File: config.mk
export PLATFORM = asap7
export DESIGN_NAME = adc_scan_sequencer
export DESIGN_NICKNAME = d
export VERILOG_FILES = /design/src/rtl/adc_scan_pkg.sv /design/src/rtl/adc_next_ch.sv /design/src/rtl/adc_scan_sequencer.sv
export SDC_FILE = /design/constraint.sdc
export NUM_CORES = 1
export LEC_CHECK = 0
export ABC_CLOCK_PERIOD_IN_PS = 720
export BUFFER_PORTS_ARGS = -buffer_cell BUFx4_ASAP7_75t_R
export CAP_MARGIN = 20
export CORE_ASPECT_RATIO = 1.1
export CORE_UTILIZATION = 55
export CORNER = TC
export DETAILED_ROUTE_END_ITERATION = 6
export MAX_ROUTING_LAYER = M5
export PLACE_DENSITY = 0.75
export REMOVE_ABC_BUFFERS = 1
export SKIP_CTS_REPAIR_TIMING = 1
export SLEW_MARGIN = 10
export SYNTH_ARGS = -nofsm -noshare
export SYNTH_HDL_FRONTEND = slang
export SYNTH_SLANG_ARGS = --single-unit
File: constraint.sdc
# times in ps, capacitances in fF
create_clock -name clk -period 720 [get_ports clk]
set_input_delay 36 -clock clk [delete_from_list [all_inputs] [get_ports clk]]
set_output_delay 36 -clock clk [all_outputs]
set_load 0.5 [all_outputs]
File: src/rtl/adc_scan_pkg.sv
`default_nettype none
// ============================================================================
// Module      : adc_scan_pkg
// Description : Shared types and constants for the ADC scan sequencer:
//               state encoding, channel/data widths and a lowest-set-bit
//               helper used when (re)starting a scan.
// Revision    : 1.0 - initial release
// ============================================================================
package adc_scan_pkg;

  localparam int NUM_CH = 8;
  localparam int CH_W   = 3;
  localparam int DATA_W = 12;

  typedef enum logic [2:0] {
    IDLE      = 3'd0,
    PRIME     = 3'd1,
    WAIT_TICK = 3'd2,
    WAIT_DONE = 3'd3,
    STORE     = 3'd4
  } state_e;

  // Index of the lowest set bit; 0 when the mask is empty.
  function automatic logic [CH_W-1:0] lowest_set(input logic [NUM_CH-1:0] mask);
    lowest_set = '0;
    for (int i = NUM_CH - 1; i >= 0; i--) begin
      if (mask[i]) lowest_set = CH_W'(i);
    end
  endfunction

endpackage
`default_nettype wire

File: src/rtl/adc_next_ch.sv
`default_nettype none
// ============================================================================
// Module      : adc_next_ch
// Description : Combinational priority finder. Returns the next set bit of
//               mask strictly above cur_ch; when none exists it returns the
//               lowest set bit and raises wrap.
// Ports       : mask    in  [NUM_CH-1:0] channel enable mask
//               cur_ch  in  [CH_W-1:0]   current channel
//               next_ch out [CH_W-1:0]   next channel to convert
//               wrap    out              1 = no higher channel, scan wraps
// Revision    : 1.0 - initial release
// ============================================================================
module adc_next_ch
  import adc_scan_pkg::*;
(
  input  logic [NUM_CH-1:0] mask,
  input  logic [CH_W-1:0]   cur_ch,
  output logic [CH_W-1:0]   next_ch,
  output logic              wrap
);

  // Descending scan so the lowest qualifying bit is the last one written.
  always_comb begin
    next_ch = lowest_set(mask);
    wrap    = 1'b1;
    for (int i = NUM_CH - 1; i >= 0; i--) begin
      if (mask[i] && (CH_W'(i) > cur_ch)) begin
        next_ch = CH_W'(i);
        wrap    = 1'b0;
      end
    end
  end

endmodule
`default_nettype wire

File: src/rtl/adc_scan_sequencer.sv
`default_nettype none
// ============================================================================
// Module      : adc_scan_sequencer
// Description : Autonomous multi-channel scan controller in front of the
//               ADC128S102 serial driver. One conversion per sample tick over
//               the enabled channels in ascending order. The ADC returns data
//               for the address of the previous frame, so every result is
//               tagged with prev_ch and the first frame after a prime is
//               discarded.
// Optional    : ADC_SCAN_TIMEOUT_EN - conversion watchdog (TIMEOUT_CYC) that
//               sets err_timeout and re-primes. Undefined: err_timeout = 0.
// Ports       : clk, rst_n (async, active-low)
//               scan_en, ch_mask            scan control
//               adc_addr, adc_conv_go       to driver
//               adc_data, adc_conv_done     from driver
//               smp_valid, smp_ch, smp_data live sample stream
//               rd_ch -> rd_data            result file read, 1-clk latency
//               busy, overrun, err_timeout  status
// Revision    : 1.0 - initial release
// ============================================================================
module adc_scan_sequencer
  import adc_scan_pkg::*;
#(
  parameter int SAMPLE_PERIOD = 2000,
  parameter int TIMEOUT_CYC   = 256
) (
  input  logic              clk,
  input  logic              rst_n,
  input  logic              scan_en,
  input  logic [NUM_CH-1:0] ch_mask,
  output logic [CH_W-1:0]   adc_addr,
  output logic              adc_conv_go,
  input  logic [DATA_W-1:0] adc_data,
  input  logic              adc_conv_done,
  output logic              smp_valid,
  output logic [CH_W-1:0]   smp_ch,
  output logic [DATA_W-1:0] smp_data,
  input  logic [CH_W-1:0]   rd_ch,
  output logic [DATA_W-1:0] rd_data,
  output logic              busy,
  output logic              overrun,
  output logic              err_timeout
);

  localparam int              CNT_W     = $clog2(SAMPLE_PERIOD + 1);
  localparam logic [CNT_W-1:0] TICK_LAST = CNT_W'(SAMPLE_PERIOD - 1);

  state_e              state_q, state_d;
  logic [CNT_W-1:0]    cnt_q, cnt_d;
  logic [NUM_CH-1:0]   mask_q, mask_d;
  logic [CH_W-1:0]     cur_ch_q, cur_ch_d;
  logic [CH_W-1:0]     prev_ch_q, prev_ch_d;
  logic [CH_W-1:0]     addr_q, addr_d;
  logic                discard_q, discard_d;
  logic                pending_q, pending_d;
  logic                overrun_q, overrun_d;
  logic [DATA_W-1:0]   hold_q, hold_d;
  logic                smp_valid_q, smp_valid_d;
  logic [CH_W-1:0]     smp_ch_q, smp_ch_d;
  logic [DATA_W-1:0]   smp_data_q, smp_data_d;
  logic [DATA_W-1:0]   rd_data_q, rd_data_d;
  logic [DATA_W-1:0]   result_q [NUM_CH];
  logic [DATA_W-1:0]   result_d [NUM_CH];

  logic                tick;
  logic                start;
  logic                issue;
  logic                wd_expire;
  logic                stop;
  logic [CH_W-1:0]     nxt_ch;
  logic                nxt_wrap;

  adc_next_ch u_next_ch (
    .mask    (mask_q),
    .cur_ch  (cur_ch_q),
    .next_ch (nxt_ch),
    .wrap    (nxt_wrap)
  );

  assign tick  = (state_q != IDLE) && (cnt_q == TICK_LAST);
  assign start = (state_q == IDLE) && scan_en && (|ch_mask);
  // On wrap the mask is relatched, so an all-zero ch_mask ends the scan.
  assign stop  = !scan_en || (nxt_wrap && (ch_mask == '0));

  // --------------------------------------------------------------------------
  // FSM: state register
  // --------------------------------------------------------------------------
  always_ff @(posedge clk or negedge rst_n) begin
    if (!rst_n) state_q <= IDLE;
    else        state_q <= state_d;
  end

  // --------------------------------------------------------------------------
  // FSM: next state
  // --------------------------------------------------------------------------
  always_comb begin
    state_d = state_q;
    case (state_q)
      IDLE:      if (start) state_d = PRIME;
      PRIME:     state_d = WAIT_DONE;
      // No frame is in flight while waiting, so disabling exits at once.
      WAIT_TICK: if (!scan_en)              state_d = IDLE;
                 else if (tick || pending_q) state_d = WAIT_DONE;
      WAIT_DONE: if (adc_conv_done)   state_d = STORE;
                 else if (wd_expire)  state_d = IDLE;
      STORE:     state_d = stop ? IDLE : WAIT_TICK;
      default:   state_d = IDLE;
    endcase
  end

  // --------------------------------------------------------------------------
  // FSM: outputs
  // --------------------------------------------------------------------------
  always_comb begin
    issue = (state_q == PRIME) ||
            ((state_q == WAIT_TICK) && scan_en && (tick || pending_q));
    adc_conv_go = issue;
    // Address follows cur_ch on the issue cycle and is then held.
    adc_addr    = issue ? cur_ch_q : addr_q;
    busy        = (state_q != IDLE);
  end

  // --------------------------------------------------------------------------
  // Datapath next values
  // --------------------------------------------------------------------------
  always_comb begin
    cnt_d       = cnt_q;
    mask_d      = mask_q;
    cur_ch_d    = cur_ch_q;
    prev_ch_d   = prev_ch_q;
    addr_d      = addr_q;
    discard_d   = discard_q;
    pending_d   = pending_q;
    overrun_d   = overrun_q;
    hold_d      = hold_q;
    smp_valid_d = 1'b0;
    smp_ch_d    = smp_ch_q;
    smp_data_d  = smp_data_q;
    result_d    = result_q;
    rd_data_d   = result_q[rd_ch];

    if (start) begin
      cnt_d     = '0;
      mask_d    = ch_mask;
      cur_ch_d  = lowest_set(ch_mask);
      pending_d = 1'b0;
      overrun_d = 1'b0;
    end else if (state_q != IDLE) begin
      cnt_d = (cnt_q == TICK_LAST) ? '0 : cnt_q + CNT_W'(1);
    end

    if (state_q == PRIME) discard_d = 1'b1;

    if (issue) begin
      addr_d    = cur_ch_q;
      pending_d = 1'b0;
    end

    // One-deep tick memory while a frame is outstanding.
    if (tick && ((state_q == WAIT_DONE) || (state_q == STORE))) begin
      if (pending_q) overrun_d = 1'b1;
      else           pending_d = 1'b1;
    end

    if ((state_q == WAIT_DONE) && adc_conv_done) hold_d = adc_data;

    if (state_q == STORE) begin
      if (!discard_q) begin
        result_d[prev_ch_q] = hold_q;
        smp_valid_d         = 1'b1;
        smp_ch_d            = prev_ch_q;
        smp_data_d          = hold_q;
      end
      discard_d = 1'b0;
      prev_ch_d = cur_ch_q;
      if (nxt_wrap) begin
        mask_d   = ch_mask;
        cur_ch_d = lowest_set(ch_mask);
      end else begin
        cur_ch_d = nxt_ch;
      end
    end
  end

  always_ff @(posedge clk or negedge rst_n) begin
    if (!rst_n) begin
      cnt_q       <= '0;
      mask_q      <= '0;
      cur_ch_q    <= '0;
      prev_ch_q   <= '0;
      addr_q      <= '0;
      discard_q   <= 1'b0;
      pending_q   <= 1'b0;
      overrun_q   <= 1'b0;
      hold_q      <= '0;
      smp_valid_q <= 1'b0;
      smp_ch_q    <= '0;
      smp_data_q  <= '0;
      rd_data_q   <= '0;
      for (int i = 0; i < NUM_CH; i++) result_q[i] <= '0;
    end else begin
      cnt_q       <= cnt_d;
      mask_q      <= mask_d;
      cur_ch_q    <= cur_ch_d;
      prev_ch_q   <= prev_ch_d;
      addr_q      <= addr_d;
      discard_q   <= discard_d;
      pending_q   <= pending_d;
      overrun_q   <= overrun_d;
      hold_q      <= hold_d;
      smp_valid_q <= smp_valid_d;
      smp_ch_q    <= smp_ch_d;
      smp_data_q  <= smp_data_d;
      rd_data_q   <= rd_data_d;
      result_q    <= result_d;
    end
  end

  assign smp_valid = smp_valid_q;
  assign smp_ch    = smp_ch_q;
  assign smp_data  = smp_data_q;
  assign rd_data   = rd_data_q;
  assign overrun   = overrun_q;

`ifdef ADC_SCAN_TIMEOUT_EN
  localparam int WD_W = $clog2(TIMEOUT_CYC + 1);

  logic [WD_W-1:0] wd_q, wd_d;
  logic            err_timeout_q, err_timeout_d;
  logic            retry_q, retry_d;

  // wd_q equals the number of cycles since adc_conv_go, so the flag becomes
  // visible exactly TIMEOUT_CYC cycles after the start pulse.
  assign wd_expire = (state_q == WAIT_DONE) && !adc_conv_done &&
                     (wd_q == WD_W'(TIMEOUT_CYC - 1));

  always_comb begin
    wd_d          = wd_q;
    err_timeout_d = err_timeout_q;
    retry_d       = retry_q;
    if (issue)                     wd_d = WD_W'(1);
    else if (state_q == WAIT_DONE) wd_d = wd_q + WD_W'(1);
    if (wd_expire) begin
      err_timeout_d = 1'b1;
      retry_d       = 1'b1;
    end else if (start) begin
      // The automatic re-prime after a timeout must keep the flag visible.
      if (!retry_q) err_timeout_d = 1'b0;
      retry_d = 1'b0;
    end else if (state_q == IDLE) begin
      retry_d = 1'b0;
    end
  end

  always_ff @(posedge clk or negedge rst_n) begin
    if (!rst_n) begin
      wd_q          <= '0;
      err_timeout_q <= 1'b0;
      retry_q       <= 1'b0;
    end else begin
      wd_q          <= wd_d;
      err_timeout_q <= err_timeout_d;
      retry_q       <= retry_d;
    end
  end

  assign err_timeout = err_timeout_q;
`else
  logic [31:0] unused_timeout_cyc;
  assign unused_timeout_cyc = 32'(TIMEOUT_CYC);
  assign wd_expire   = 1'b0;
  assign err_timeout = 1'b0;
`endif

endmodule
`default_nettype wire

==> metrics.md, run 1 <==
| Metric | Value |
|---|---|
| Top_reg_cell synth | `DFFASRHQNx1` |
| Class of the worst hold path | `in -> reg` |
| Vias/cell | `6.75` |
| M2 Use GR | `0.233` |
| Quantity of I/O buffers inserted on ports | `60` |
| Crit-path max FO | `7` |
| Vias in the first global route | `7505` |
| Max Cap Viol | `0` |
| PwrDens | `6120 mW/mm^2` |
| Fmax | `2170 MHz` |
| Crit path DAT | `424 ps` |
| Leak pwr | `110 nW` |
| CTS tree | `done` |
| Inserted Clock Buffers | `17` |
| Final hold violation count | `0` |
| Die X | `16.5 um` |
| Crit-path cells | `OR4x1, OR5x1, OAI21x1, AO21x1, NAND2x1, OA21x2, BUFx4` |
| Htree depth | `4` |
| Cells after synthesis | `871` |
| Wire length on M2 | `851 um` |
| CP peak stage delay | `84 ps` |
| Crit path max-delay family | `simple AND/OR/NAND/NOR gates` |
| Status | `finished, final reports clean` |
| Worst slew pin tran | `245 ps` |
| Via count | `8319` |
| RSZ-0062 raised after global routing | `false` |
| Final HPWL DP | `1.63 mm` |
| Post-synth top area cell | `DFFASRHQNx1` |
| Startpoint types | `flip-flop` |
| Endpoints failing setup | `0` |
| Die area | `296 um^2` |
| Initial drt markers | `169` |
| Worst vdd ir | `2.08 mV` |
| DRT Pass-1 Iters | `4` |
| GRT overflow | `0` |
| Clk slew on worst S/H paths | `17 ps` |
| Top Ports | `62` |
| Starting density of the core | `0.563` |
| Tcrit/Tclk final | `0.639` |
| Crit path time final | `460 ps` |
| CTS Buffer Depth | `2` |
| First-pass GRT wire length | `3.76 mm` |
| Final Skew | `5.78 ps` |
| Final WL | `2.38 mm` |
| WL/cell | `1.93 um` |
| Slew Viols, Final | `0` |
| Buffers & Inverters on Critical Path | `1` |
| M3 Resource Use GR | `0.216` |
| Die H | `17.9 um` |
| Drt drc | `0` |
| Synth-to-layout area growth | `16.8%` |
| Total Power | `0.000908 W` |
| Detail Route Antenna Nets | `0` |
| Most frequent cell after synthesis | `DFFASRHQNx1` |
| Total GRT Usage | `0.131` |
| Core area | `226 um^2` |
| Synth area leaders | `DFFASRHQNx1 (51%), NAND2x1 (8.1%), OA21x2 (6.8%)` |
| Syn_area_per_cell | `0.146 um^2` |
| M4 WL | `190 um` |
| Synth Warn # | `1` |
| Critical setup path kind | `reg -> out` |
| CP Capture Type | `primary output` |
| Req. time, crit path | `684 ps` |
| Netlist Area Pre-Place | `127 um^2` |
| Core Rows | `58` |
| Post-synthesis cell type count | `34` |
| Fill cells | `1217` |
| Largest net degree at the start of global routing | `102` |
| Root buf cell | `BUFx4` |
| # nets final | `1131` |
| Seq/Total Area, Yosys | `0.507` |
| Pre-CTS setup slack | `288 ps` |
| Layout cell share with drive strength beyond 1 | `0.324` |
| Placed Cells | `1153` |
| Post-Layout Cell Count | `1232` |
| CP max stage cell | `DFFASRHQNx1` |
| Synth top cells by count | `DFFASRHQNx1 (170), NAND2x1 (117), INVx1 (94)` |
| Routed wl M3 | `1.29 mm` |
| Async SR Flop Fraction | `1.00` |
| Gp weighted congestion | `0.598` |
| Ant diodes | `0` |
| Fin Setup TNS | `0 ps` |
| Register bit count reported by yosys | `170` |
| Worst setup margin | `260 ps` |
| Post-synth top area share | `0.507` |
| Grt peak-use layer | `M2` |
| M4 Use GR | `0.0196` |
| Slew headroom | `0.233` |
| Clock Latency Late Sink | `85 ps` |
| CTS Sinks | `170` |
## report_power, final
part | internal (W) | switching, W
combinational | 0.000154 | 0.000131
sequential | 0.000301 | 0.0000869
clock | 0.000130 | 0.000105
## cell type report
class | count | area, um^2 | share of cell area
Tie cell | 171 | 7.48 | 0.0504
Inverter | 96 | 4.23 | 0.0285
Clock inverter | 8 | 0.700 | 0.00472
Timing Repair Buffer | 109 | 10.5 | 0.0708
Clock buffer | 23 | 4.40 | 0.0297
Tap cell | 116 | 3.38 | 0.0228
Sequential cell | 170 | 64.4 | 0.434
Multi-Input combinational cell | 539 | 53.2 | 0.359
## tightest hold or removal path: stages
cell	delay, ps
BUFx4	20
INVx1	7
AO21x1	21
AO221x1	22
## cells in the final DEF, fill, tap and decap left out, types with 3 or more instances in the layout
cell         count
AND2x2          57
AND3x1          27
AO21x1          25
AO21x2           8
AO221x1          3
AO32x1           3
AOI21x1         65
BUFx10          19
BUFx2           47
BUFx4           61
DFFASRHQNx1    170
INVx1           94
INVx3            3
INVx5            3
NAND2x1        117
NOR2x1          20
OA211x2         44
OA21x2          85
OAI21x1         17
OR2x2           19
OR3x1           29
OR4x1            5
TIEHIx1        170
## layer usage
layer | part of all wire | up-vias
M7 | 0 | -
M6 | 0 | 0
M5 | 0.018 | 0
M4 | 0.080 | 47
M3 | 0.54 | 430
M2 | 0.36 | 4691
M1 | - | 3151
## cell families (layout without fill, tap and decap cells)
| kind of cell | Yosys count | after routing | share of synthesized area |
|---|---|---|---|
| AND/OR/NAND/NOR | 283 | 283 | 0.198 |
| AO/OA/AOI/OAI | 255 | 255 | 0.220 |
| flip-flops | 170 | 170 | 0.507 |
| buffers and inverters | 160 | 236 | 0.0733 |
| other | 2 | 171 | 0.000689 |
| XOR/XNOR | 1 | 1 | 0.00126 |
## final timing paths
| kind | start | to | slack (ps) | cells past startpoint |
|---|---|---|---|---|
| min | adc_conv_done | state_q[1] | 6 | 4 |
| max reg2reg | state_q[0] | result_q[85] | 286 | 6 |
| min reg2reg | result_q[81] | result_q[81] | 57 | 1 |
| max in group asynchronous | rst_n | result_q[66] | 571 | 7 |
| max | cnt_q[0] | adc_addr[2] | 260 | 7 |
| min in group asynchronous | rst_n | hold_q[7] | 11 | 5 |
## metrics by stage
step	util	cell area (um^2)	hold WS, ps
final	0.657	148	6.05
after global placement	0.616	139	57.2
after CTS	0.638	144	-22.5
after global routing	0.657	148	2.77
after floorplan	-	129	14.8
after detailed placement	0.616	139	57.7
## flip-flops by register name (all words and copies together) (netlist names), 8 cells and up
register / flops
smp_data: 12
rd_data: 12
result_q: 96
hold_q: 12
mask_q: 8
cnt_q: 11
Power figures use the tool's default switching activity.
==> run 2: changes to the inputs <==
- ABC_CLOCK_PERIOD_IN_PS: 720 -> 480
- clock period: 720 -> 480 ps (I/O delays scaled with it)
==> run 2 against run 1 <==
Highest routed layer unchanged. Largest power group unchanged. Sequential power up 49%. Clock skew grew 1.9 ps. Count of clock-buffer cells in the layout grew 1. Largest cell class unchanged. Worst hold slack got worse by 19 ps. Final cell count grew 1.4%. Clock power is 49% higher. Sequential cell count unchanged. The run now ends with negative hold slack, max-slew violations unresolved.
==> metrics.md, run 2 (same netlist as run 1, synthesis figures left out) <==
| Metric | Value |
|---|---|
| Core Rows | `58 (unchanged)` |
| R2r endpoint | `mask_q[0]` |
| Die H | `17.9 um (unchanged)` |
| WL/cell | `1.95 um (+0.92%)` |
| Biggest register | `result_q` |
| GRT overflow | `0 (unchanged)` |
| Worst hold slack | `-13.2 ps (-19.3 ps)` |
| Quantity of I/O buffers inserted on ports | `60 (unchanged)` |
| R2R Setup Slk | `110 ps (-176 ps)` |
| Critical setup path kind | `reg -> out` |
| Leak pwr | `111 nW (+0.51%)` |
| Max Cap Viol | `0 (unchanged)` |
| Largest net degree at the start of global routing | `171 (+68%)` |
| Post-Layout Cell Count | `1249 (+1.4%)` |
| Htree depth | `4 (unchanged)` |
| Clock Latency Late Sink | `86 ps (about the same)` |
| Placed inst area | `140 um^2 (+0.42%)` |
| Clk slew on worst S/H paths | `17 ps (about the same)` |
| First-pass GRT wire length | `3.83 mm (+1.8%)` |
| Fmax | `2280 MHz` |
| DRT Pass-1 Iters | `6 (+2)` |
| Inserted Clock Buffers | `17 (unchanged)` |
| Final hold violation count | `4 (+4)` |
| Class of the worst hold path | `in -> async` |
| Drt drc | `0 (unchanged)` |
| Ant diodes | `0 (unchanged)` |
| Slew headroom | `-0.772 (-1.01)` |
| Startpoint types | `flip-flop` |
| Largest register FFs | `96 (unchanged)` |
| CTS tree | `done` |
| RSZ-0062 raised after global routing | `false` |
| Tcrit/Tclk final | `0.914` |
| Layout cell share with drive strength beyond 1 | `0.335 (+0.0101)` |
| Status | `complete, but fails checks` |
| Final Skew | `7.65 ps (+1.87 ps)` |
| CP Capture Type | `primary output` |
| Top Ports | `62 (unchanged)` |
| Synth-to-layout area growth | `17.2%` |
| Placed Cells | `1159 (+0.52%)` |
| Req. time, crit path | `456 ps (-228 ps)` |
| Crit path time final | `439 ps` |
| Vias/cell | `6.82 (+1.0%)` |
| Initial drt markers | `220 (+30%)` |
| Die area | `296 um^2 (unchanged)` |
| Gp weighted congestion | `0.612 (+2.3%)` |
| Total Power | `0.00138 W (+51%)` |
| CTS Buffer Depth | `2 (unchanged)` |
| Final WL | `2.43 mm (+2.3%)` |
| Total GRT Usage | `0.132 (+0.00102)` |
| Detail Route Antenna Nets | `0 (unchanged)` |
| Crit path DAT | `415 ps (-10 ps)` |
| Core area | `226 um^2 (unchanged)` |
| Final core utilization | `0.659 (+0.00239)` |
| PwrDens | `9240 mW/mm^2 (+51%)` |
| Root buf cell | `BUFx4` |
| Worst vdd ir | `3.45 mV (+65%)` |
| Vias in the first global route | `7561 (+0.75%)` |
| Fin Setup TNS | `0 ps (unchanged)` |
| R2R cell count | `7 (+1)` |
| Starting density of the core | `0.563 (unchanged)` |
| Endpoints failing setup | `0 (unchanged)` |
| Crit-path max FO | `7 (unchanged)` |
| Final HPWL DP | `1.60 mm (-1.7%)` |
| Die X | `16.5 um (unchanged)` |
| Via count | `8522 (+2.4%)` |
| Leading cell types in the layout, fill and taps excluded | `DFFASRHQNx1 (170), TIEHIx1 (170), NAND2x1 (117), INVx1 (94), OA21x2 (85)` |
| CTS Sinks | `170 (unchanged)` |
| Worst slew pin tran | `567 ps (+322 ps)` |
| # nets final | `1147 (+1.4%)` |
| Cell area after layout | `149 um^2 (+0.36%)` |
| Failing checks | `negative hold slack, max-slew violations` |
| Slew Viols, Final | `139 (+139)` |
| Worst r2r src | `cur_ch_q[1]` |
-- run 2: cell types whose count changed in the layout (fill, tap and decap cells not counted), sizes merged --
cell	delta
BUF	+17
-- run 2: worst max-delay path, stage by stage (launching register included) --
cell and delay [ps]:
DFFASRHQNx1 83, OR4x1 56, OR5x1 65, OAI21x1 17
AO21x1 44, NAND2x1 14, OA21x2 22, BUFx4 27
-- run 2: power by group --
part | leakage, nW | internal [W] | switching [W]
logic | 77.5 | 0.000243 | 0.000203
clock network | 7.17 | 0.000191 | 0.000158
registers | 25.9 | 0.000452 | 0.000128
-- run 2: area by class of cell --
class	instances	area, um^2
well taps	116	3.38
multi-input cells	539	53.2
fillers	1250	76.9
flip-flops and latches	170	64.4
clock inverters	8	0.714
clock buffers	24	4.34
inverters	96	4.23
tie cells	171	7.48
repair buffers	125	11.1
-- run 2: how the worst max path moves through the flow --
stage	endpoint	depth (start not counted)	from	slack, ps
after CTS	adc_addr[1]	7	cnt_q[0]	39
after global routing	adc_addr[1]	7	cnt_q[0]	28
after detailed placement	cur_ch_q[2]	6	cur_ch_q[1]	130
after global placement	cur_ch_q[2]	6	cur_ch_q[1]	133
final	adc_addr[2]	7	cnt_q[0]	41
after floorplan	result_q[84]	6	state_q[0]	83
-- run 2: through the flow --
| stage | hold slack (ps) | worst slack, ps |
|---|---|---|
| after floorplan | 2.84 | 82.9 |
| after global placement | 57.1 | 133 |
| after detailed placement | 57.6 | 130 |
| after CTS | -34.3 | 38.7 |
| after global routing | -5.56 | 28.0 |
| final | -13.2 | 41.4 |
-- run 2: layer usage --
metal,track usage,wire [um]
M7,-,0
M6,-,0
M5,0.0205,40
M4,0.0190,216
M3,0.210,1280
M2,0.247,892
==> run 3: changes to the inputs <==
- BUFFER_PORTS_ARGS: -buffer_cell BUFx4_ASAP7_75t_R -> default
- DONT_BUFFER_PORTS: default -> 1
- PLACE_DENSITY: 0.75 -> 0.73
==> run 3 against run 2 <==
The flow still finishes with violations (negative hold slack, max-slew violations). Fmax increased by 4.4%. Global-route usage is 0.17 points higher. Sequential share of layout area increased by 0.97 points. Register-to-register slack worse by 15 ps. Via count increased by 0.73%.
==> metrics.md, run 3 (same netlist as run 1, synthesis figures left out) <==
| Metric | Value |
|---|---|
| Crit path time final | `420 ps (-18.6 ps)` |
| CTS Sinks | `170 (unchanged)` |
| Leak pwr | `105 nW (-5.2%)` |
| Worst setup margin | `60.0 ps (+18.6 ps)` |
| Starting density of the core | `0.563 (unchanged)` |
| Fill cells | `1200 (-4.0%)` |
| RSZ-0062 raised after global routing | `false` |
| Via count | `8584 (+0.73%)` |
| Routed wl M3 | `1.39 mm (+8.4%)` |
| Total GRT Usage | `0.134 (+0.00174)` |
| GRT overflow | `0 (unchanged)` |
| Slew Viols, Final | `103 (-26%)` |
| CTS tree | `done` |
| PwrDens | `9240 mW/mm^2 (about the same)` |
| Final hold violation count | `1 (-3)` |
| DRT Pass-1 Iters | `4 (-2)` |
| Synth-to-layout area growth | `14.6%` |
| Area of the multi-input gates | `53.2 um^2 (unchanged)` |
| Final Skew | `5.66 ps (-1.99 ps)` |
| Class of the worst hold path | `in -> async` |
| Total Power | `0.00135 W (-2.1%)` |
| First-pass GRT wire length | `3.81 mm (-0.55%)` |
| Vias/cell | `6.98 (+2.4%)` |
| Startpoint types | `flip-flop` |
| Clock Latency Late Sink | `85 ps (-2 ps)` |
| Drt drc | `0 (unchanged)` |
| Core Rows | `58 (unchanged)` |
| Crit-path max FO | `7 (unchanged)` |
| Req. time, crit path | `456 ps (about the same)` |
| Worst vdd ir | `3.47 mV (+0.71%)` |
| Final HPWL DP | `1.62 mm (+1.1%)` |
| Ant diodes | `0 (unchanged)` |
| Die area | `296 um^2 (unchanged)` |
| Top Ports | `62 (unchanged)` |
| Largest net degree at the start of global routing | `171 (unchanged)` |
| Fmax | `2380 MHz (+4.4%)` |
| Leading cell types in the layout, fill and taps excluded | `DFFASRHQNx1 (170), TIEHIx1 (170), NAND2x1 (117), BUFx2 (105), INVx1 (94)` |
| R2R Setup Slk | `95 ps (-15 ps)` |
| M4 WL | `225 um (+4.2%)` |
| WL/cell | `2.12 um (+8.8%)` |
| Detail Route Antenna Nets | `0 (unchanged)` |
| Pre-CTS setup slack | `106 ps (-24.0 ps)` |
| Clk slew on worst S/H paths | `17 ps (about the same)` |
| Status | `complete, but fails checks` |
| Worst r2r src | `state_q[0]` |
| Wire length on M2 | `937 um (+5.0%)` |
| Max Cap Viol | `0 (unchanged)` |
| Gp weighted congestion | `0.594 (-2.9%)` |
| Fin Setup TNS | `0 ps (unchanged)` |
| Core area | `226 um^2 (unchanged)` |
| Initial drt markers | `268 (+22%)` |
| Biggest register | `result_q` |
| Crit path DAT | `396 ps (-19 ps)` |
| R2r endpoint | `result_q[16]` |
| # nets final | `1128 (-1.7%)` |
| Quantity of I/O buffers inserted on ports | `0 (-100%)` |
| CP Capture Type | `primary output` |
| Final core utilization | `0.645 (-0.0145)` |
| Root buf cell | `BUFx4` |
| Endpoints failing setup | `0 (unchanged)` |
| Failing checks | `negative hold slack, max-slew violations` |
| Vias in the first global route | `7136 (-5.6%)` |
| Slew headroom | `-0.433 (+0.340)` |
| Final WL | `2.60 mm (+7.1%)` |
| Inserted Clock Buffers | `17 (unchanged)` |
| R2R cell count | `6 (-1)` |
| Layout cell share with drive strength beyond 1 | `0.323 (-0.0120)` |
| Tcrit/Tclk final | `0.875 (-0.0387)` |
| Critical setup path kind | `reg -> out` |
| Worst hold slack | `-1.82 ps (+11.4 ps)` |
| Sequential cell area | `64.4 um^2 (unchanged)` |
| Worst slew pin tran | `458 ps (-109 ps)` |
| Die H | `17.9 um (unchanged)` |
| Die X | `16.5 um (unchanged)` |
| CTS Buffer Depth | `2 (unchanged)` |
| Largest register FFs | `96 (unchanged)` |
| Htree depth | `4 (unchanged)` |
## run 3: cell types whose count changed in the layout (fill, tap and decap cells not counted)
cell / previous run / this run
BUFx4: 61 / 1
BUFx10: 19 / 18
BUFx8: 2 / 4
INVx4: 4 / 2
INVx6: 1 / 0
BUFx2: 61 / 105
INVx3: 2 / 3
BUFx3: 6 / 4
INVx5: 1 / 0
## run 3: stage by stage
stage | hold slack [ps] | instances | instance area (um^2)
floorplan | 2.84 | 976 | 129
global placement | 11.9 | 1096 | 133
detailed placement | 11.1 | 1096 | 133
CTS | -82.5 | 1127 | 138
global route | 0.0193 | 1229 | 146
finish | -1.82 | 1229 | 146
## run 3: metal layers
| metal | vias up | part of all wire | track usage |
|---|---|---|---|
| M1 | 3145 | - | - |
| M2 | 4908 | 0.36 | 0.241 |
| M3 | 485 | 0.53 | 0.211 |
| M4 | 46 | 0.086 | 0.0278 |
| M5 | 0 | 0.020 | 0.0231 |
| M6 | 0 | 0 | - |
| M7 | - | 0 | - |
## run 3: how the worst max path moves through the flow
stage                     from      endpoint  slack [ps]  cells past startpoint
floorplan           state_q[0]  result_q[84]          83                      6
global placement    state_q[0]  result_q[13]         115                      6
detailed placement  state_q[0]  result_q[13]         106                      6
CTS                   cnt_q[0]   adc_addr[1]          58                      6
global route          cnt_q[0]   adc_addr[1]          44                      6
finish                cnt_q[0]   adc_addr[1]          60                      6
## run 3: layout make-up
class                      instances  area share
sequential                       170       0.443
multi-input combinational        539       0.365
timing repair buffer             106      0.0542
tie                              171      0.0514
clock buffer                      26      0.0315
inverter                          96      0.0290
tap                              116      0.0232
clock inverter                     5     0.00270
## run 3: power breakdown
part / internal [W] / switching, W
clock: 0.000196 / 0.000153
sequential: 0.000451 / 0.000131
combinational: 0.000220 / 0.000195
## run 3: critical path, cell delays in order, from the launching register on
cell and delay, ps:
DFFASRHQNx1 83, OR4x1 57, OR5x1 65, OAI21x1 17, AO21x1 47, NAND2x1 16, OA21x2 23
